File: src/rtl/pet_video_capture.sv
// PET TTL video capture: recovers dot/line position from sync edges and packs the
// active pixel window into byte-wide frame-buffer writes with linear addresses.
module pet_video_capture #(
  parameter int H_START  = 64,
  parameter int H_ACTIVE = 320,
  parameter int V_START  = 20,
  parameter int V_ACTIVE = 200,
  parameter int ADDR_W   = 13
) (
  input  logic              CLK,
  input  logic              RESET_N,
  input  logic              DOT_CE,
  input  logic              PET_VID_DATA_N,
  input  logic              PET_VID_HORZ_N,
  input  logic              PET_VID_VERT_N,
  output logic              WR_STB,
  output logic [ADDR_W-1:0] WR_ADDR,
  output logic [7:0]        WR_DATA,
  output logic              FRAME_DONE,
  output logic              LOCKED,
  output logic              LINE_ERR
);

  localparam logic [9:0]        H_LO       = 10'(H_START);
  localparam logic [9:0]        H_HI       = 10'(H_START + H_ACTIVE);
  localparam logic [8:0]        V_LO       = 9'(V_START);
  localparam logic [8:0]        V_HI       = 9'(V_START + V_ACTIVE);
  localparam logic [8:0]        V_LAST     = 9'(V_START + V_ACTIVE - 1);
  localparam logic [6:0]        LAST_BYTE  = 7'(H_ACTIVE / 8 - 1);
  localparam logic [ADDR_W-1:0] LINE_BYTES = ADDR_W'(H_ACTIVE / 8);

  typedef enum logic [1:0] {ST_UNLOCKED, ST_CHECK, ST_LOCKED} lock_t;

  logic [2:0]        sync1, sync2;  // {data, horz, vert}
  logic              h_prev, v_prev;
  logic [9:0]        dot_cnt;
  logic [8:0]        line_cnt;
  logic [8:0]        prev_total;
  logic [ADDR_W-1:0] line_base;
  logic [6:0]        shreg;
  lock_t             lock_st;

  logic       hedge, vedge, line_act, dot_act, line_open, capture, byte_done, last_byte, good;
  logic [9:0] rel;
  logic [7:0] next_byte;

  always_comb begin
    hedge     = DOT_CE & h_prev & ~sync2[1];
    vedge     = DOT_CE & v_prev & ~sync2[0];
    line_act  = (line_cnt >= V_LO) && (line_cnt < V_HI);
    dot_act   = (dot_cnt >= H_LO) && (dot_cnt < H_HI);
    line_open = line_act && (dot_cnt < H_HI);
    rel       = dot_cnt - H_LO;
    next_byte = {shreg, ~sync2[2]};
    // The sync-edge dot itself is never captured; it restarts the position.
    capture   = DOT_CE && !hedge && !vedge && line_act && dot_act;
    byte_done = capture && (rel[2:0] == 3'd7);
    last_byte = (rel[9:3] == LAST_BYTE);
    good      = (line_cnt == prev_total) && (line_cnt >= V_HI);
  end

  always_ff @(posedge CLK or negedge RESET_N) begin
    if (!RESET_N) begin
      sync1      <= '1;
      sync2      <= '1;
      h_prev     <= 1'b1;
      v_prev     <= 1'b1;
      dot_cnt    <= '1;
      line_cnt   <= '1;
      line_base  <= '0;
      shreg      <= '0;
      WR_STB     <= 1'b0;
      WR_ADDR    <= '0;
      WR_DATA    <= '0;
      FRAME_DONE <= 1'b0;
      LINE_ERR   <= 1'b0;
    end else begin
      sync1      <= {PET_VID_DATA_N, PET_VID_HORZ_N, PET_VID_VERT_N};
      sync2      <= sync1;
      WR_STB     <= 1'b0;
      FRAME_DONE <= 1'b0;
      if (DOT_CE) begin
        h_prev <= sync2[1];
        v_prev <= sync2[0];

        if (hedge)               dot_cnt <= '0;
        else if (dot_cnt != '1)  dot_cnt <= dot_cnt + 10'd1;

        if (vedge)                         line_cnt <= '0;
        else if (hedge && line_cnt != '1)  line_cnt <= line_cnt + 9'd1;

        if ((hedge || vedge) && line_open) LINE_ERR <= 1'b1;

        // A truncated line still consumes its full address span.
        if (vedge)
          line_base <= '0;
        else if ((hedge && line_open) || (byte_done && last_byte))
          line_base <= line_base + LINE_BYTES;

        if (capture) shreg <= next_byte[6:0];

        if (byte_done) begin
          WR_STB     <= 1'b1;
          WR_ADDR    <= line_base + ADDR_W'(rel[9:3]);
          WR_DATA    <= next_byte;
          FRAME_DONE <= last_byte && (line_cnt == V_LAST);
        end
      end
    end
  end

  always_ff @(posedge CLK or negedge RESET_N) begin
    if (!RESET_N) begin
      lock_st    <= ST_UNLOCKED;
      prev_total <= '0;
      LOCKED     <= 1'b0;
    end else if (vedge) begin
      prev_total <= line_cnt;
      if (!good) begin
        lock_st <= ST_UNLOCKED;
        LOCKED  <= 1'b0;
      end else begin
        case (lock_st)
          ST_UNLOCKED: begin
            lock_st <= ST_CHECK;
            LOCKED  <= 1'b0;
          end
          default: begin
            lock_st <= ST_LOCKED;
            LOCKED  <= 1'b1;
          end
        endcase
      end
    end
  end

endmodule

File: config.mk
export PLATFORM = ihp-sg13g2
export DESIGN_NAME = pet_video_capture
export DESIGN_NICKNAME = d
export VERILOG_FILES = /design/src/rtl/pet_video_capture.sv
export SDC_FILE = /design/constraint.sdc
export NUM_CORES = 1
export LEC_CHECK = 0
export BUFFER_PORTS_ARGS = -buffer_cell sg13g2_buf_2
export CAP_MARGIN = 10
export CORE_ASPECT_RATIO = 1.5
export CORE_MARGIN = 20
export CORE_UTILIZATION = 48
export DETAILED_ROUTE_END_ITERATION = 7
export PLACE_DENSITY = 0.68
export SLEW_MARGIN = 20
export SYNTH_ARGS = -nofsm -noshare
export SYNTH_HDL_FRONTEND = slang
export SYNTH_SLANG_ARGS = --single-unit
File: constraint.sdc
create_clock -name CLK -period 2 [get_ports CLK]
set_input_delay 0.5 -clock CLK [delete_from_list [all_inputs] [get_ports CLK]]
set_output_delay 0.5 -clock CLK [all_outputs]
set_load 0.01 [all_outputs]
; ---- Word-level counts from Yosys, hierarchy flattened
; Index checks and enable logic that the tools add are counted.
[totals]
ff_bits = 83
input_bits = 6
out_inout_bits = 25
elab_cells = 81
[classes]
n_addsub = 5
n_lt_le_gt_ge = 5
eq_ne = 6
muxes = 14
n_bitwise = 7
n_reduce_logical = 28
[ops]
columns = operator, n
row1 = $mux 13, 2
row2 = $mux 10, 2
row3 = $mux 9, 2
row4 = $logic_and 1x1->1, 14
row5 = $add 13x6->13 const B, 1
row6 = $add 13x7->13, 1
row7 = $reduce_and 2->1, 6
row8 = $add 10x1->10 const B, 1
row9 = $ge 10x7->1 const B, 1
row10 = $lt 10x9->1 const B, 1
row11 = $ne 10x10->1 const B, 1
row12 = $sub 10x7->10 const B, 1
row13 = $add 9x1->9 const B, 1
row14 = $eq 9x8->1 const B, 1
row15 = $eq 9x9->1, 1
row16 = $ge 9x5->1 const B, 1
row17 = $ge 9x8->1 const B, 1
row18 = $lt 9x8->1 const B, 1
row19 = $ne 9x9->1 const B, 1
row20 = $eq 7x6->1 const B, 1
row21 = $mux 1, 6
row22 = $reduce_bool 2->1, 3
row23 = $and 1x1->1, 4
row24 = $mux 2, 2
row25 = 5 further kinds, 9

; ---- Logic depth before layout (Yosys ltp)
; Gate-level depths: netlist of run 1.
[depth]
word_depth = 12
ltp_mapped = 10
ltp_nobuf = 6

; ---- Least setup slack after synthesis of run 1
; Ideal clock, no wire load.
[synth_timing]
path_kind = input port to flip-flop
from = in DOT_CE
to = reg WR_ADDR[12]
setup_ps = 132
arrival_ps = 1430
required_ps = 1868
slack_ps = 439
cell_stages = 9
path_buffers = 3
path_cell_list = nand3b_1 and4_1 nand4_1 buf_2 or2_2 buf_1 buf_1 nand2_1 nand4_1
[synth_between]
elab_chain_cells = 9
elab_cells_between_ends = 12
cone_classes = bitwise: 4 / reduce/logical: 8
[synth_rtl]
columns = item, line
row1 = from (decl), 12  ; input logic DOT_CE,
row2 = $and 1x1->1 (2 in series), 48  ; hedge = DOT_CE & h_prev & ~sync2[1];
row3 = $logic_not 1->1, 56  ; capture = DOT_CE && !hedge && !vedge && line_act && dot_act;
row4 = $logic_and 1x1->1 (4 in series), 56
row5 = $logic_and 1x1->1, 57  ; byte_done = capture && (rel[2:0] == 3'd7);
row6 = $reduce_and 2->1 (no line) *, --
row7 = to (signal assigned), 104  ; WR_ADDR <= line_base + ADDR_W'(rel[9:3]);
row8 = to (decl), 17  ; output logic [ADDR_W-1:0] WR_ADDR,
; Every way passes the cells marked *; elsewhere a longest branch is shown, timed or not.
; A chain may end at the register's enable or synchronous reset.

; ---- Worst setup path after layout of run 1
[layout_timing]
from = reg dot_cnt[0]
to = reg line_base[12]
[layout_between]
elab_chain_cells = 8
elab_cells_between_ends = 14
cone_classes = add/sub: 1 / order compare: 2 / eq/ne: 2 / reduce/logical: 9
[layout_rtl]
columns = item, line
row1 = from (decl), 36  ; logic [9:0] dot_cnt;
row2 = from (signal assigned), 87  ; else if (dot_cnt != '1) dot_cnt <= dot_cnt + 10'd1;
row3 = "parallel branches: the longest is 5 deep, another holds $sub 10x7->10", --
row4 = $logic_or 1x1->1 *, 97  ; else if ((hedge && line_open) || (byte_done && last_byte))
row5 = $reduce_bool 2->1 (no line) *, --
row6 = $reduce_and 2->1 (no line) *, --
row7 = to (signal assigned), 98  ; line_base <= line_base + LINE_BYTES;
row8 = to (decl), 39  ; logic [ADDR_W-1:0] line_base;
; Mark *: on every way between the ends.

==> qor.yml, run 1 <==
run_status:
  status: "complete, but fails checks"
  violations: "max-fanout violations"
critical_path:
  crit_required_ns: 2.16
  r2r-start: "dot_cnt[0]"
  cp_top_family: "simple AND/OR/NAND/NOR gates"
  critPathMaxFanout: 8
  rrSetupSlack_ns: 0.42
  crit_path_max_incr_delay_ns: 0.30
  r2r_end: "line_base[12]"
  critPathMostFrequentCell: "or3_1"
  worstSetupEndpointType: "flop"
  crit_type: "flop to flop"
  cp-start-kind: "flop"
  crit_chain: "or3_1 -> or4_1 -> o21ai_1 -> nand3_1 -> or3_1 -> a21oi_1"
  worstPathBufferInverterCount: 0
  critical_path_cell_count: 6
  r2r.worst_path.cells: 6
  crit_arrival_ns: 1.74
  slowest_stage: "nand3_1"
timing:
  drv_fanout: 1
  fin_crit_sh: 0.788
  fin_skew_ns: 0.0118
  drv_slew: 0
  setup_viol: 0
  fin_setup_tns_ns: 0
  min_period_ns: 1.58
  rsz0062_at_grt: "no"
  fmax_mhz: 634
  hold_viol_final: 0
  fin_hold_ws_ns: 0.191
  tightest_slew_ns: 0.497
  max-slew-margin-rel: 0.802
global_route:
  grt_usage: 0.0601
  antenna_found_initial: 0
  grt_max_degree: 17
  grt_pass1_vias: 2847
  grt_pass1_wl_um: 17800
  gr-total-overflow: 0
route:
  drt-metal2-wl_um: 6340
  ant_nets: 0
  post-route-drc-count: 0
  wl_per_cell_um: 23.9
  wl_metal4_um: 263
  first_iter_violations: 136
  drt_pass1_iterations: 4
  via_per_inst: 6.39
  routed_wl_um: 10800
  vias: 2876
  wl_metal3_um: 4150
flow_run:
  maxCapViolCount: 0
die:
  rows: 38
  die_y_um: 188
  chipWidth_um: 139
  dieArea_mm2: 0.0261
  ioPinCount: 31
  start_util: 0.497
  fp.coreArea_mm2: 0.0141
  taps: 0
layout:
  final_common_cell: "dfrbpq_1"
  fillers: 744
  layout_common_cells: "dfrbpq_1, nand2_1, buf_1, o21ai_1, buf_2"
  final-seq-area_mm2: 0.00387
  area_growth_pct: 15.4
  final_layout_size_suffix_gt1_frac: 0.118
  multi_input_area_mm2: 0.00283
  diodes: 0
  fin_nets: 457
worst_hold_path:
  hp-start: "sync1[1]"
  hold_end: "sync2[1]"
  hold_class: "flop to flop"
  hold-path-cell-count: 0
yosys:
  synth_cells: 384
  ys_seq_area_frac: 0.551
  synth_warnings: 1
  synthTopCellsByArea: "dfrbpq_1, o21ai_1, nand2_1"
  synth_area_per_cell_um2: 18.3
  synthesis.area_mm2: 0.00703
  synth_cell_type_count: 30
  ys_ff_latch: 79
  synth_top_area_cell: "dfrbpq_1"
  synth.top_cell.area_share: 0.551
  synth_nets: 390
power_and_ir_drop:
  p_leak_nw: 432
  p_per_area_mw_per_mm2: 529
  vdd_drop_max_v: 0.00748
clocking:
  cts_buffer_depth: 2
  cts_setup_buffers: 0
  cts_num_sinks: 79
  clkTransAtPathRegs_ns: 0.03
  h-tree-depth: 4
  cts_made_buffers: 17
  cts.repair.resized: 0
  cts_hold_buf: 0
  cts-root-buf: "buf_8"
  clock_latency_ns: 0.30
  cts_tree: "built"
placement:
  dp_hpwl_um: 8240
  io_buffers: 30
  place_congestion: 0.478
-- metrics by stage --
stage | std cells | area (um2) | setup WS [ns] | util | power [mW]
after global routing | 450 | 8110 | 0.286 | 0.574 | 4.41
after CTS | 450 | 8110 | 0.407 | 0.574 | 4.32
after global placement | 432 | 7350 | 0.319 | 0.520 | 2.62
after floorplan | 384 | 7030 | 0.439 | - | 2.52
final | 450 | 8110 | 0.424 | 0.574 | 4.29
after detailed placement | 432 | 7350 | 0.274 | 0.520 | 2.62
-- state kept, by name, indices dropped and copies added, names as in the netlist, 3 cells and up --
| register | count |
|---|---|
| prev_total | 9 |
| sync1 | 3 |
| WR_DATA | 8 |
| WR_ADDR | 13 |
| dot_cnt | 10 |
| line_cnt | 9 |
| shreg | 7 |
| sync2 | 3 |
| line_base | 10 |
-- cell families (layout without fill, tap and decap cells) --
group	count (synthesis)	after routing	synth area share
mux	16	16	0.0413
flops	79	79	0.551
buf+inv	36	102	0.0465
compound gates	58	58	0.0813
simple gates	165	165	0.218
xor+xnor	30	30	0.0620
-- cell usage after synthesis, drive strengths merged --
cell,number
or4,1
nor3,9
and2,10
nand3b,9
and4,3
a21o,11
and3,4
xor2,9
buf,24
o21ai,35
a21oi,11
nand3,25
xnor2,21
inv,12
nand2b,4
nand2,43
nor4,5
nand4,14
mux2,16
nor2,17
or2,3
nor2b,8
or3,10
dfrbpq,79
a221oi,1
-- metal layers --
| layer | track usage | vias up | share of wire |
|---|---|---|---|
| Metal1 | - | 1525 | - |
| Metal2 | 0.172 | 1293 | 0.59 |
| Metal5 | 0 | - | 0 |
| Metal4 | 0 | 0 | 0.024 |
| Metal3 | 0.0799 | 58 | 0.39 |
-- layout make-up --
cell class	count	area share
clock buffers	17	0.0924
clock inverters	1	0.000671
inverters	12	0.00806
multi-input cells	269	0.349
flip-flops and latches	79	0.477
repair buffers	72	0.0725
-- worst register-to-register path: cells and delay by family, from the launching register on --
| kind | cells | stage delay [ns] |
|---|---|---|
| and+or+nand+nor | 4 | 1.02 |
| AOI/OAI and AO/OA | 2 | 0.23 |
| DFF | 1 | 0.20 |
-- worst max path at each step --
stage                     startpoint             to  slack [ns]
after CTS                 dot_cnt[0]  line_base[12]        0.41
final                     dot_cnt[0]  line_base[12]        0.42
after floorplan               DOT_CE    WR_ADDR[12]        0.44
after global routing      dot_cnt[0]  line_base[12]        0.29
after global placement        DOT_CE  line_base[12]        0.32
after detailed placement      DOT_CE  line_base[12]        0.27
-- report_power, final --
part           total, mW  switching, mW  internal (mW)
Clock               1.68          0.485           1.20
Sequential          2.33         0.0709           2.26
Combinational      0.276          0.146          0.130
No activity file was read; power rests on OpenSTA's default activity.
==> run 2: changes to the inputs <==
ABC_AREA = 1   (was unset)
PLACE_DENSITY = 0.71   (was 0.68)
clock period = 1.38 ns   (was 2 ns; I/O delays follow)
==> run 2 against run 1 <==
The flow still finishes with violations (max-fanout violations); die area down 3.1%; maximum frequency is 19% higher; global-route usage up 0.31 points; first-iteration DRC count grew 22%; final area grew 1.8%; wire length grew 3.0%; cell count grew 16%; sequential power grew 57%; critical endpoint is now dot_cnt[5].
==> qor.yml, run 2 <==
layout:
  final_layout_size_suffix_gt1_frac: 0.178
  diodes: 0
  final-seq-area_mm2: 0.00388
  layout_common_cells: "dfrbpq_1, nand2_1, buf_1, a21oi_1, inv_1"
  fillers: 725
  multi_input_area_mm2: 0.00249
  fin_nets: 530
  design_area_mm2: 0.00826
  final_core_util: 0.612
  area_growth_pct: 22.6
  stdcell_count: 523
  largest_reg_flops: 13
  largestRegisters: "WR_ADDR: 13 flops, dot_cnt: 10 flops, line_base: 10 flops"
  final_common_cell: "dfrbpq_1"
  regMostFlops: "WR_ADDR"
critical_path:
  cp-start-kind: "flop"
  crit_arrival_ns: 1.50
  worstSetupEndpointType: "flop"
  crit_chain: "nor2_2 -> nand2_2 -> nor2_2 -> nand2_2 -> nor3_2 -> nand3_1 -> nor2_2 -> nor2_2 -> buf_1 -> a21oi_1 -> nand2_1"
  crit_type: "flop to flop"
  slowest_stage: "dfrbpq_2"
  crit_path_max_incr_delay_ns: 0.19
  rrSetupSlack_ns: 0.06
  critPathMostFrequentCell: "nor2_2"
  cp_top_family: "simple AND/OR/NAND/NOR gates"
  crit_required_ns: 1.56
  worstPathBufferInverterCount: 1
  critPathMaxFanout: 4
global_route:
  grt_usage: 0.0633
  grt_pass1_wl_um: 17700
  grt_max_degree: 17
  gr-total-overflow: 0
  metal4_usage: 0
  grt.busiest_layer: "Metal2"
  grt_pass1_vias: 2965
  grt_use_metal2: 0.174
  antenna_found_initial: 0
  gr-usage-metal3: 0.0877
clocking:
  cts_hold_buf: 0
  cts_made_buffers: 17
  cts-root-buf: "buf_8"
  cts_num_sinks: 79
  clock_latency_ns: 0.29
  cts_buffer_depth: 2
  cts_tree: "built"
  clkTransAtPathRegs_ns: 0.03
  h-tree-depth: 4
timing:
  fin_crit_sh: 0.957
  setup_viol: 0
  fin_skew_ns: 0.00524
  max-slew-margin-rel: 0.906
  fmax_mhz: 757
  rsz0062_at_grt: "yes"
  drv_slew: 0
  drv_fanout: 1
  hold_viol_final: 0
  fin_hold_ws_ns: 0.158
  tightest_slew_ns: 0.235
  min_period_ns: 1.32
yosys:
  synth_nets: 420
  synth.top_cell.area_share: 0.575
  synth_cell_type_count: 26
  synth_common_cells: "dfrbpq_1, nand2_1, a21oi_1"
  yosysMostFrequentCell: "dfrbpq_1"
  synth_warnings: 1
  synthTopCellsByArea: "dfrbpq_1, nand2_1, a21oi_1"
  synthesis.area_mm2: 0.00674
  synth_cells: 414
  synth_top_area_cell: "dfrbpq_1"
  ys_ff_latch: 79
  synthFlopType: "dfrbpq_1"
  ys_seq_area_frac: 0.575
  synth_area_per_cell_um2: 16.3
route:
  wl_metal3_um: 4290
  post-route-drc-count: 0
  vias: 3074
  first_iter_violations: 166
  routed_wl_um: 11100
  drt-metal2-wl_um: 6460
  wl_metal4_um: 333
  ant_nets: 0
  drt_pass1_iterations: 4
  via_per_inst: 5.88
  wl_per_cell_um: 21.2
flow_run:
  maxCapViolCount: 0
die:
  taps: 0
  die_y_um: 185
  chipWidth_um: 137
  rows: 37
  dieArea_mm2: 0.0253
  start_util: 0.499
  ioPinCount: 31
  fp.coreArea_mm2: 0.0135
run_status:
  violations: "max-fanout violations"
  status: "complete, but fails checks"
power_and_ir_drop:
  p_leak_nw: 377
  p_per_area_mw_per_mm2: 834
  power_mw: 6.89
  vdd_drop_max_v: 0.00948
placement:
  io_buffers: 30
  place_area_mm2: 0.00738
  dp_hpwl_um: 8360
  place_inst: 498
  place_congestion: 0.468
worst_hold_path:
  hold_class: "input port to flop"
[run 2: cell types whose count changed in the layout (fill, tap and decap cells not counted), sizes merged, moves of 9 or more]
cell,previous run,this run
buf,89,118
xnor2,21,7
nor2,17,41
nand2,43,76
or3,10,0
nand3b,9,0
a21o,11,2
mux2,16,1
a21oi,11,52
nand4,14,5
and2,10,1
inv,13,51
[run 2: report_power, final]
part | total [mW] | switching, mW | internal [mW]
logic | 0.787 | 0.449 | 0.338
registers | 3.66 | 0.150 | 3.51
clock network | 2.44 | 0.705 | 1.73
total | 6.89 | 1.30 | 5.59
[run 2: path summary, 6_finish.rpt]
path,start,end,cells past startpoint
max in group asynchronous,RESET_N,dot_cnt[8],3
setup reg to reg,dot_cnt[1],dot_cnt[5],11
setup / recovery,dot_cnt[1],dot_cnt[5],11
hold reg to reg,sync1[1],sync2[1],0
min in group asynchronous,RESET_N,WR_ADDR[10],1
hold / removal,PET_VID_VERT_N,sync1[0],2
[run 2: logic make-up (layout without fill, tap and decap cells)]
logic type / Yosys count / count (layout) / share of synthesized area
muxes: 1 / 1 / 0.00269
and+or+nand+nor: 170 / 170 / 0.210
buffers and inverters: 60 / 169 / 0.0612
AOI/OAI and AO/OA: 91 / 91 / 0.124
DFF: 79 / 79 / 0.575
xor gates and xnor gates: 13 / 13 / 0.0280
[run 2: cell type report]
| cell class | count | share of cell area |
|---|---|---|
| timing repair buffer | 101 | 0.102 |
| clock buffer | 17 | 0.0907 |
| clock inverter | 1 | 0.000659 |
| inverter | 50 | 0.0352 |
| sequential | 79 | 0.470 |
| multi-input combinational | 275 | 0.301 |
[run 2: layer usage]
layer,vias to the layer above,part of all wire
Metal2,1361,0.58
Metal1,1640,-
Metal3,73,0.39
Metal5,-,0
Metal4,0,0.030
[run 2: worst reg2reg max path, stage by stage, from the launching register on]
cell      delay, ns
dfrbpq_2       0.19
nor2_2         0.08
nand2_2        0.08
nor2_2         0.09
nand2_2        0.08
nor3_2         0.15
nand3_1        0.15
nor2_2         0.08
nor2_2         0.08
buf_1          0.09
a21oi_1        0.08
nand2_1        0.06
[run 2: through the flow]
step                TNS (ns)  setup slack [ns]
detailed placement    -0.214           -0.0506
CTS                        0            0.0308
global placement     -0.0233           -0.0171
floorplan                  0            0.0646
finish                     0            0.0596
global route          -0.206           -0.0353
[run 2: what timing repair did]
item / in CTS / in global routing
resized for setup: 0 / 20
setup endpoints to repair: 0 / 35
setup buffers: 0 / 8
